**config.mk**
```make
export PLATFORM = asap7
export DESIGN_NAME = seq_serializer
export DESIGN_NICKNAME = d
export VERILOG_FILES = /design/src/rtl/seq_serializer.sv
export SDC_FILE = /design/constraint.sdc
export NUM_CORES = 1
export LEC_CHECK = 0
export ABC_AREA = 0
export BUFFER_PORTS_ARGS = -buffer_cell BUFx4_ASAP7_75t_R
export CAP_MARGIN = 20
export CORE_ASPECT_RATIO = 1.1
export CORE_UTILIZATION = 40
export CORNER = BC
export CTS_CLUSTER_DIAMETER = 50
export CTS_CLUSTER_SIZE = 28
export DETAILED_ROUTE_END_ITERATION = 10
export PLACE_DENSITY = 0.66
export SETUP_SLACK_MARGIN = 5.0
export SLEW_MARGIN = 20
export SYNTH_ARGS = -nofsm -noshare
export SYNTH_HDL_FRONTEND = slang
export SYNTH_SLANG_ARGS = --single-unit
```
**constraint.sdc**
```tcl
# times in ps, capacitances in fF
create_clock -name clk -period 200 [get_ports clk]
set_clock_uncertainty 15 [all_clocks]
set_input_delay 40 -clock clk [delete_from_list [all_inputs] [get_ports clk]]
set_output_delay 40 -clock clk [all_outputs]
set_load 0.5 [all_outputs]
```
**src/rtl/seq_serializer.sv**
```systemverilog
// Parallel-to-serial feeder with a one-word holding buffer for gapless back-to-back frames.
// Build option: define SERIALIZER_LSB_FIRST_EN for LSB-first output (MSB-first otherwise).
module seq_serializer #(
    parameter int WIDTH = 8
) (
    input  logic             clk,
    input  logic             rst,
    input  logic [WIDTH-1:0] din,
    input  logic             din_valid,
    output logic             din_ready,
    output logic             x,
    output logic             x_valid,
    output logic             sof,
    output logic             busy
);

    localparam int CW = (WIDTH > 1) ? $clog2(WIDTH) : 1;
    localparam logic [CW-1:0] LAST = CW'(WIDTH - 1);

    typedef enum logic {
        IDLE,
        SHIFT
    } state_t;

    state_t           state;
    logic [WIDTH-1:0] sh;
    logic [WIDTH-1:0] hbuf;
    logic [CW-1:0]    cnt;
    logic             hfull;
    logic             accept;

`ifdef SERIALIZER_LSB_FIRST_EN
    function automatic logic [WIDTH-1:0] shift_next(input logic [WIDTH-1:0] v);
        return {1'b0, v[WIDTH-1:1]};
    endfunction

    function automatic logic head_bit(input logic [WIDTH-1:0] v);
        return v[0];
    endfunction
`else
    function automatic logic [WIDTH-1:0] shift_next(input logic [WIDTH-1:0] v);
        return {v[WIDTH-2:0], 1'b0};
    endfunction

    function automatic logic head_bit(input logic [WIDTH-1:0] v);
        return v[WIDTH-1];
    endfunction
`endif

    // Ready depends only on the buffer flag, never on din_valid.
    assign din_ready = !hfull;
    assign accept    = din_valid && !hfull;

    assign x_valid = (state == SHIFT);
    assign x       = (state == SHIFT) && head_bit(sh);
    assign sof     = (state == SHIFT) && (cnt == '0);
    assign busy    = (state == SHIFT) || hfull;

    always_ff @(posedge clk or negedge rst) begin
        if (!rst) begin
            state <= IDLE;
            sh    <= '0;
            hbuf  <= '0;
            cnt   <= '0;
            hfull <= 1'b0;
        end else begin
            case (state)
                IDLE: begin
                    hfull <= 1'b0;
                    if (accept) begin
                        sh    <= din;
                        cnt   <= '0;
                        state <= SHIFT;
                    end
                end
                SHIFT: begin
                    if (cnt != LAST) begin
                        sh  <= shift_next(sh);
                        cnt <= cnt + CW'(1);
                        if (accept) begin
                            hbuf  <= din;
                            hfull <= 1'b1;
                        end
                    end else if (hfull) begin
                        // Buffered word takes priority; ready was low, so no new accept here.
                        sh    <= hbuf;
                        hfull <= 1'b0;
                        cnt   <= '0;
                    end else if (accept) begin
                        sh  <= din;
                        cnt <= '0;
                    end else begin
                        state <= IDLE;
                    end
                end
                default: state <= IDLE;
            endcase
        end
    end

endmodule

```
# Word level (Yosys, flattened, before mapping)
# Cells that the tools add are included.
op_classes:
  addsub: 1
  n_eq_ne: 2
  muxes: 15
  bitwise: 1
  n_reduce_logical: 7
op_table:
  columns: ["cell", "n"]
  rows:
  - ["8-bit 2-to-1 mux", 3]
  - ["8-bit case mux with 2 select lines", 1]
  - ["3-bit 2-to-1 mux", 3]
  - ["3-bit inequality test (second input constant)", 2]
  - ["3-bit case mux with 2 select lines", 1]
  - ["1-bit 2-to-1 mux", 5]
  - ["1-bit case mux with 2 select lines", 2]
  - ["3-bit by 1-bit adder with 3-bit output (second input constant)", 1]
  - ["1-bit logical AND", 3]
  - ["3-bit zero test", 1]
  - ["3-bit AND reduction", 1]
  - ["1-bit zero test", 1]
  - ["1-bit logical OR", 1]
  - ["1-bit inverter", 1]
totals:
  ff_bits: 21
  in_bits: 11
  output_inout_bits: 5
  word_cells: 31

# Logic depth before layout (Yosys ltp)
# Gate-level depths: netlist of run 1.
logic_depth:
  word_depth: 6
  depth_mapped: 6
  ltp_nobuf: 4

# Worst setup path after synthesis of run 1
# No wires, ideal clock.
synth_path:
  path_kind: "register to register"
  start: "reg hfull"
  end: "reg sh[6]"
  setup_time_ps: 15.3
  arrival_time_ps: 142.2
  required_time_ps: 169.7
  path_slack_ps: 27.5
  path_stages_with_launch: 5
  n_path_buf: 1
  period_less_slack_ps: 172.5
  cell_sequence: "DFFASRHQNx1 BUFx2 OA211x2 OR4x1 OAI21x1"
synth_between:
  elab_chain_len: 6
synth_rtl:
  columns: ["element", "line", "text"]
  rows:
  - ["from (decl)", "29", "logic hfull;"]
  - ["from (signal assigned)", "65", "hfull <= 1'b0;"]
  - ["from (signal assigned)", "69", "hfull <= 1'b0;"]
  - ["from (signal assigned)", "82", "hfull <= 1'b1;"]
  - ["1-bit zero test", "52", "assign accept = din_valid && !hfull;"]
  - ["1-bit logical AND", "52", null]
  - ["8-bit 2-to-1 mux", null, null]
  - ["8-bit 2-to-1 mux", "84", "end else if (hfull) begin"]
  - ["8-bit 2-to-1 mux", "77", "if (cnt != LAST) begin"]
  - ["8-bit case mux with 2 select lines (*)", "67", "case (state)"]
  - ["to (signal assigned)", "71", "sh <= din;"]
  - ["to (signal assigned)", "78", "sh <= shift_next(sh);"]
  - ["to (signal assigned)", "86", "sh <= hbuf;"]
  - ["to (decl)", "26", "logic [WIDTH-1:0] sh;"]
# Every way passes the cells marked *; elsewhere a longest branch is shown, timed or not.
# A chain may end at the register's enable or synchronous reset.

# Final worst setup path of run 1
layout_path:
  start: "reg cnt[0]"
  end: "out sof"
layout_between:
  elab_chain_len: 2
layout_rtl:
  columns: ["element", "line", "text"]
  rows:
  - ["from (decl)", "28", "logic [CW-1:0] cnt;"]
  - ["from (signal assigned)", "79", "cnt <= cnt + CW'(1);"]
  - ["3-bit zero test", "56", "assign sof = (state == SHIFT) && (cnt == '0);"]
  - ["1-bit logical AND", "56", null]
  - ["to (decl)", "13", "output logic sof,"]
# Every way passes these cells.

==> metrics, run 1 <==
status=finished clean; via-per-instance ratio=5.86; chip width=8.31 um; Core Box Area=42.3 um^2; Slew headroom=82.0%; H-tree lvl count=1; Worst EP arrival=142 ps; worst-path cell chain=BUFx3, AND4x2, BUFx4f; top post-synthesis cells by count=DFFASRHQNx1 (21), NAND2x1 (11), NOR2x1 (10), AND2x2 (9), OA211x2 (8); CTS tree=built; Final Wtd Congestion=0.487; fin. max-slew vios=0; pwr dens=46,800 nW/um^2; Remaining Overflow, GRT=0; Final Hold Viols=0; area grow syn2layout=27.8%; top cells by area, synth=DFFASRHQNx1 (45%), AO221x1 (5.8%), NAND2x1 (5.5%); leading area contributor after synthesis=DFFASRHQNx1; post-synth top area share=45.4%; CTS Buf Count=3; vias in the first global route=1,187; slowest stage delay, CP=47 ps; Routed WL=344 um; Util after Layout=53.0%; Worst-Skew Late Latency=36 ps; num rows=25; CP Capture Type=primary output; clock slew at reported path FFs=30 ps; CTS Buffer Depth=2; # IOs=16; Startpoint Class=flop; largest net degree at the start of global routing=22; die area=74.4 um^2; Setup violations, final=0; design area=22.4 um^2; synth unique cells=30; Req. time, crit path=145 ps; DRC violation total after the first TritonRoute iteration=41; total negative slack=0 ps; Post-route DRC=0; Cells after Synth=111; #FFs+latches synth=21; asr flop ratio synth=100%; first-pass GRT wire length=562 um; share of layout cells above drive strength 1=42.7%; Leak Pwr=11.2 nW; crit-path max FO=5; Final Net Count=169; Warnings, synthesis=1; f_max=5080 MHz; Mapped Avg Cell Area=0.158 um^2; min cycle time layout=197 ps; CP max stage cell=DFFASRHQNx1; clock sinks=21; DP Area=21.0 um^2; Starting Density=41.5%; Routed WL per cell=1.66 um; fin crit share=98.4%; Port Buffers=15; Tot GR Track Use=6.04%; Vias=1,214; critical setup path kind=reg2out; VDD IR max=8.27 mV; DPL Wire Length=232 um; post-route ant nets=0; slew at the pin closest to its max-slew limit=57.5 ps; chip height=8.94 um; worst hold path type=in2async; count leader, synth=DFFASRHQNx1; Seq/Total Area, Yosys=45.4%; Mapped Area=17.5 um^2; drt pass-1 iters=2; RSZ-0062 raised after global routing=true; max cap viols=0; Hold WS=3.30 ps; Post-synth top flop=DFFASRHQNx1; # diodes=0; Root Buffer=BUFx2
sequential cells by signal, summed over array words and instances, names as in the netlist:
| signal | count |
|---|---|
| hbuf | 8 |
| sh | 8 |
| cnt | 3 |
| hfull | 1 |
| x_valid | 1 |
metrics by stage:
stage	setup slack (ps)	std cells	total power, mW
2_1_floorplan	27.5	131	0.822
3_3_place_gp	19.2	194	0.893
3_5_place_dp	19.0	194	0.900
4_1_cts	2.82	206	1.04
5_1_grt	-1.94	207	1.08
6_report	3.13	207	1.05
final timing paths:
| path | startpoint | to | slack [ps] | depth (start not counted) |
|---|---|---|---|---|
| max in group asynchronous | rst | hbuf[4] | 155 | 2 |
| min | rst | cnt[0] | 3 | 2 |
| max reg2reg | x_valid | cnt[0] | 14 | 5 |
| min in group clk | din[3] | hbuf[3] | 5 | 2 |
| max | cnt[0] | sof | 3 | 3 |
| min reg2reg | sh[5] | sh[6] | 26 | 1 |
timing repair:
action                                 in CTS  in global routing
setup endpoints to repair                   4                  4
endpoints found under the hold margin      21                  0
hold buffers                                1                  0
setup buffers                               7                  1
resized for setup                           3                  3
cells by family after synthesis:
family | synth area share [%]
DFF | 45.4
AOI/OAI and AO/OA | 24.8
other | 0.249
buffers and inverters | 5.65
and+or+nand+nor | 23.9
routing by layer:
metal | vias to the layer above | global-route usage (%) | wire [um]
M1 | 463 | - | -
M2 | 681 | 13.4 | 126
M3 | 60 | 12.7 | 177
M4 | 10 | 1.75 | 30
M5 | 0 | 1.49 | 9
M6 | 0 | 0 | 0
M7 | - | 0 | 0
layout by cell type (no fill, tap or decap), types with 5 or more instances in the layout:
| master | synthesis | routed |
|---|---|---|
| AO21x1 | 5 | 5 |
| BUFx4 | 0 | 12 |
| AND2x2 | 9 | 9 |
| DFFASRHQNx1 | 21 | 21 |
| OA211x2 | 8 | 8 |
| NOR2x1 | 10 | 10 |
| TIEHIx1 | 1 | 21 |
| BUFx3 | 2 | 12 |
| NAND2x1 | 11 | 10 |
| AO221x1 | 7 | 7 |
| AOI21x1 | 7 | 7 |
report_power, final:
part	total (mW)	internal, mW	switching [mW]
Sequential	0.338	0.278	0.0598
Combinational	0.604	0.316	0.288
Clock	0.107	0.0544	0.0525
critical path, delay by kind of cell (launching register included):
kind,cells,cell delay (ps)
buffers and inverters,2,32
flip-flops,1,47
AND/OR/NAND/NOR,1,27
area by class of cell:
type,instances,area [um^2]
Tie cell,21,0.919
Inverter,4,0.190
Sequential cell,21,7.96
Fill cell,236,19.9
Tap cell,50,1.46
Multi-Input combinational cell,78,8.60
Clock buffer,4,0.452
Timing Repair Buffer,29,2.84
(Power assumes the default switching activity.)
==> inputs of run 2 (changes only) <==
Clock period 200 ps to 220 ps, I/O delays scaled along.
==> metrics, run 2 (synthesized netlist as in run 1, its figures left out) <==
setup ws final=13.4 ps; chip width=8.31 um; Multi-input gate area=8.54 um^2; critical setup path kind=reg2out; max cap viols=0; CTS Buf Count=3; num rows=25; Top Registers=hbuf x8, sh x8, cnt x3; pwr dens=41,200 nW/um^2; Worst EP arrival=148 ps; largest net degree at the start of global routing=22; DP Worst Slack=32.4 ps; Setup violations, final=0; Core Box Area=42.3 um^2; Slew headroom=82.0%; VDD IR max=6.37 mV; Req. time, crit path=161 ps; Routed WL=326 um; design area=21.7 um^2; slowest stage delay, CP=55 ps; Final Hold Viols=0; Final Net Count=164; reg2reg end=hbuf[0]; vias in the first global route=1,223; chip height=8.94 um; status=finished clean; DPL Wire Length=224 um; worst hold path type=in2async; Hold WS=8.31 ps; Post-route DRC=0; Starting Density=41.5%; DP Area=20.9 um^2; die area=74.4 um^2; Leak Pwr=10.6 nW; Root Buffer=BUFx2; share of layout cells above drive strength 1=40.1%; total negative slack=0 ps; Startpoint Class=flop; Remaining Overflow, GRT=0; crit path from=x_valid; Worst-Skew Late Latency=35 ps; Crit path max-delay family=flip-flops; CP Capture Type=primary output; fin. max-slew vios=0; clock slew at reported path FFs=27 ps; Port Buffers=15; post-route ant nets=0; # fillers=232; clock sinks=21; Routed WL per cell=1.61 um; CP max stage cell=DFFASRHQNx1; via-per-instance ratio=6.17; Tot GR Track Use=5.95%; CTS tree=built; Util after Layout=51.3%; fin crit share=93.9%; most frequent cells in the layout=DFFASRHQNx1 (21), TIEHIx1 (21), BUFx4 (14); register area=7.96 um^2; Levels on crit path=3; RSZ-0062 raised after global routing=false; FF-to-FF Start=cnt[0]; slew at the pin closest to its max-slew limit=57.7 ps; f_max=4840 MHz; # IOs=16; min cycle time layout=207 ps; setup slack, reg-to-reg=35 ps; area grow syn2layout=23.6%; drt pass-1 iters=2; # diodes=0; Vias=1,247; worst-path cell chain=BUFx3, NOR2x1, BUFx4; Final Wtd Congestion=0.477; CTS Buffer Depth=2; DRC violation total after the first TritonRoute iteration=20; first-pass GRT wire length=551 um; Worst Reg-to-Reg Cells=3; crit-path max FO=9; crit path to=x; H-tree lvl count=1; Buffers & Inverters on Critical Path=2
## run 2: timing repair
| item | CTS | global route |
|---|---|---|
| endpoints found under the hold margin | 21 | 0 |
| resized for setup | 0 | 1 |
| hold buffers | 1 | 0 |
| setup endpoints to repair | 3 | 1 |
| pin swaps | 0 | 0 |
| setup buffers | 2 | 3 |
## run 2: power breakdown
part	switching [mW]	internal (mW)
sequential	0.0726	0.253
clock	0.0456	0.0244
combinational	0.234	0.264
total	0.352	0.542
## run 2: how the worst min path moves through the flow
stage | end | slack (ps) | cells past startpoint
2_1_floorplan | cnt[0] | 12 | 0
3_3_place_gp | sh[6] | 24 | 1
3_5_place_dp | sh[6] | 25 | 1
4_1_cts | cnt[2] | 8 | 2
5_1_grt | cnt[2] | 8 | 2
6_report | sh[7] | 8 | 2
## run 2: per-stage QoR
stage / cells / total power, mW
6_report: 202 / 0.894
3_5_place_dp: 192 / 0.809
5_1_grt: 202 / 0.927
3_3_place_gp: 192 / 0.807
4_1_cts: 199 / 0.886
2_1_floorplan: 131 / 0.748
## run 2: layer usage
metal / wire, um / vias up / part of all wire [%] / track usage [%]
M7: 0 / - / 0 / 0
M6: 0 / 0 / 0 / 0
M5: 10 / 0 / 3.1 / 2.44
M4: 21 / 10 / 6.4 / 1.41
M3: 163 / 67 / 50 / 11.9
M2: 131 / 717 / 40 / 13.3
M1: - / 453 / - / -
## run 2: cell type report
type | instances | area share [%]
sequential | 21 | 36.7
tap | 50 | 6.72
clock buffer | 4 | 1.34
multi-input combinational | 78 | 39.4
inverter | 4 | 0.874
timing repair buffer | 24 | 10.7
tie | 21 | 4.24
==> inputs of run 3 (changes only) <==
Settings changed: BUFFER_PORTS_ARGS -buffer_cell BUFx4_ASAP7_75t_R to -buffer_cell BUFx3_ASAP7_75t_R.
==> metrics, run 3 (synthesized netlist as in run 1, its figures left out) <==
status=finished clean; slowest stage delay, CP=50 ps; Tot GR Track Use=5.69%; Req. time, crit path=161 ps; num rows=25; Startpoint Class=flop; CTS Buf Count=3; total negative slack=0 ps; VDD IR max=5.67 mV; Routed WL=319 um; chip width=8.31 um; Sw Share=40.0%; area grow syn2layout=21.9%; H-tree lvl count=1; Clk network pwr share=8.2%; Root Buffer=BUFx2; Util after Layout=50.6%; pwr dens=41,400 nW/um^2; Routed WL per cell=1.59 um; Top Registers=hbuf x8, sh x8, cnt x3; Vias=1,167; clock sinks=21; Comb power frac=54.9%; Starting Density=41.5%; Final Net Count=163; worst hold path type=in2reg; slew at the pin closest to its max-slew limit=57.6 ps; Crit path max-delay family=flip-flops; chip height=8.94 um; DP Worst Slack=32.7 ps; Core Box Area=42.3 um^2; first-pass GRT wire length=529 um; switching pwr=354 uW; post-route ant nets=0; fin. max-slew vios=0; largest net degree at the start of global routing=22; Final Wtd Congestion=0.478; Port Buffers=15; # fillers=222; Buffers & Inverters on Critical Path=3; vias in the first global route=1,185; commonest non-fill, non-tap cell in the layout=BUFx3; Worst EP arrival=146 ps; clock slew at reported path FFs=32 ps; design area=21.4 um^2; CTS Buffer Depth=2; drt pass-1 iters=2; sequential power share=36.9%; min cycle time layout=205 ps; CP max stage cell=DFFASRHQNx1; share of layout cells above drive strength 1=39.7%; Pint=532 uW; post-CTS sizing=0; non-filler cells, final=201; max cap viols=0; die area=74.4 um^2; CP most frequent cell=BUFx3; fin crit share=93.2%; # IOs=16; worst-path cell chain=BUFx3, BUFx3, NAND2x1, BUFx3; CP Capture Type=primary output; crit-path max FO=5; Placed Cells=193; Slew headroom=82.0%; Remaining Overflow, GRT=0; DRC violation total after the first TritonRoute iteration=7; DPL Wire Length=223 um; via-per-instance ratio=5.81; Final Hold Viols=0; RSZ-0062 raised after global routing=false; critical setup path kind=reg2out; f_max=4880 MHz; DP Area=20.7 um^2; # diodes=0; Setup violations, final=0; Leak Pwr=10.1 nW; Worst-Skew Late Latency=37 ps; setup ws final=15.1 ps; CTS tree=built; most frequent cells in the layout=BUFx3 (22), DFFASRHQNx1 (21), TIEHIx1 (21); Post-route DRC=0
==> run 3: power by group through the flow <==
stage	Combinational, mW	Sequential [mW]	Clock (mW)
6_report	0.486	0.327	0.0726
3_5_place_dp	0.462	0.344	0
5_1_grt	0.510	0.331	0.0754
3_3_place_gp	0.461	0.343	0
2_1_floorplan	0.427	0.321	0
4_1_cts	0.490	0.326	0.0733
==> run 3: final timing paths <==
kind	from	end	slack (ps)	cells past startpoint
worst max-delay path	x_valid	busy	15	4
max in group asynchronous	rst	sh[3]	173	2
worst min register to register	sh[5]	sh[6]	27	1
worst min-delay path	din[4]	hbuf[4]	0.9	2
min in group asynchronous	rst	hbuf[5]	3	2
worst max register to register	cnt[0]	hbuf[6]	34	3
==> run 3: what timing repair did <==
item | 4_1_cts | 5_1_grt
setup endpoints to repair | 2 | 0
hold endpoints to repair | 21 | 0
setup buffers | 3 | 0
hold buffers | 1 | 0
==> run 3: per-layer routing <==
layer | wire length [um] | global-route usage (%) | vias to the layer above | part of all wire [%]
M1 | - | - | 451 | -
M2 | 130 | 12.7 | 661 | 41
M3 | 162 | 11.7 | 47 | 51
M4 | 20 | 1.53 | 8 | 6.3
M5 | 7 | 1.67 | 0 | 2.2
M6 | 0 | 0 | 0 | 0
M7 | 0 | 0 | - | 0
==> run 3: through the flow <==
stage / hold WS [ps] / total power [mW]
global placement: 24.8 / 0.804
finish: 0.855 / 0.886
floorplan: 12.1 / 0.748
global route: 0.677 / 0.916
CTS: 1.16 / 0.889
detailed placement: 25.6 / 0.806
==> run 3: final cells by class <==
class,count,area [um^2],share of cell area [%]
multi-input combinational,78,8.54,40.0
sequential,21,7.96,37.2
timing repair buffer,23,2.00,9.35
tap,50,1.46,6.82
tie,21,0.919,4.30
clock buffer,3,0.219,1.02
inverter,4,0.190,0.887
clock inverter,1,0.0875,0.409
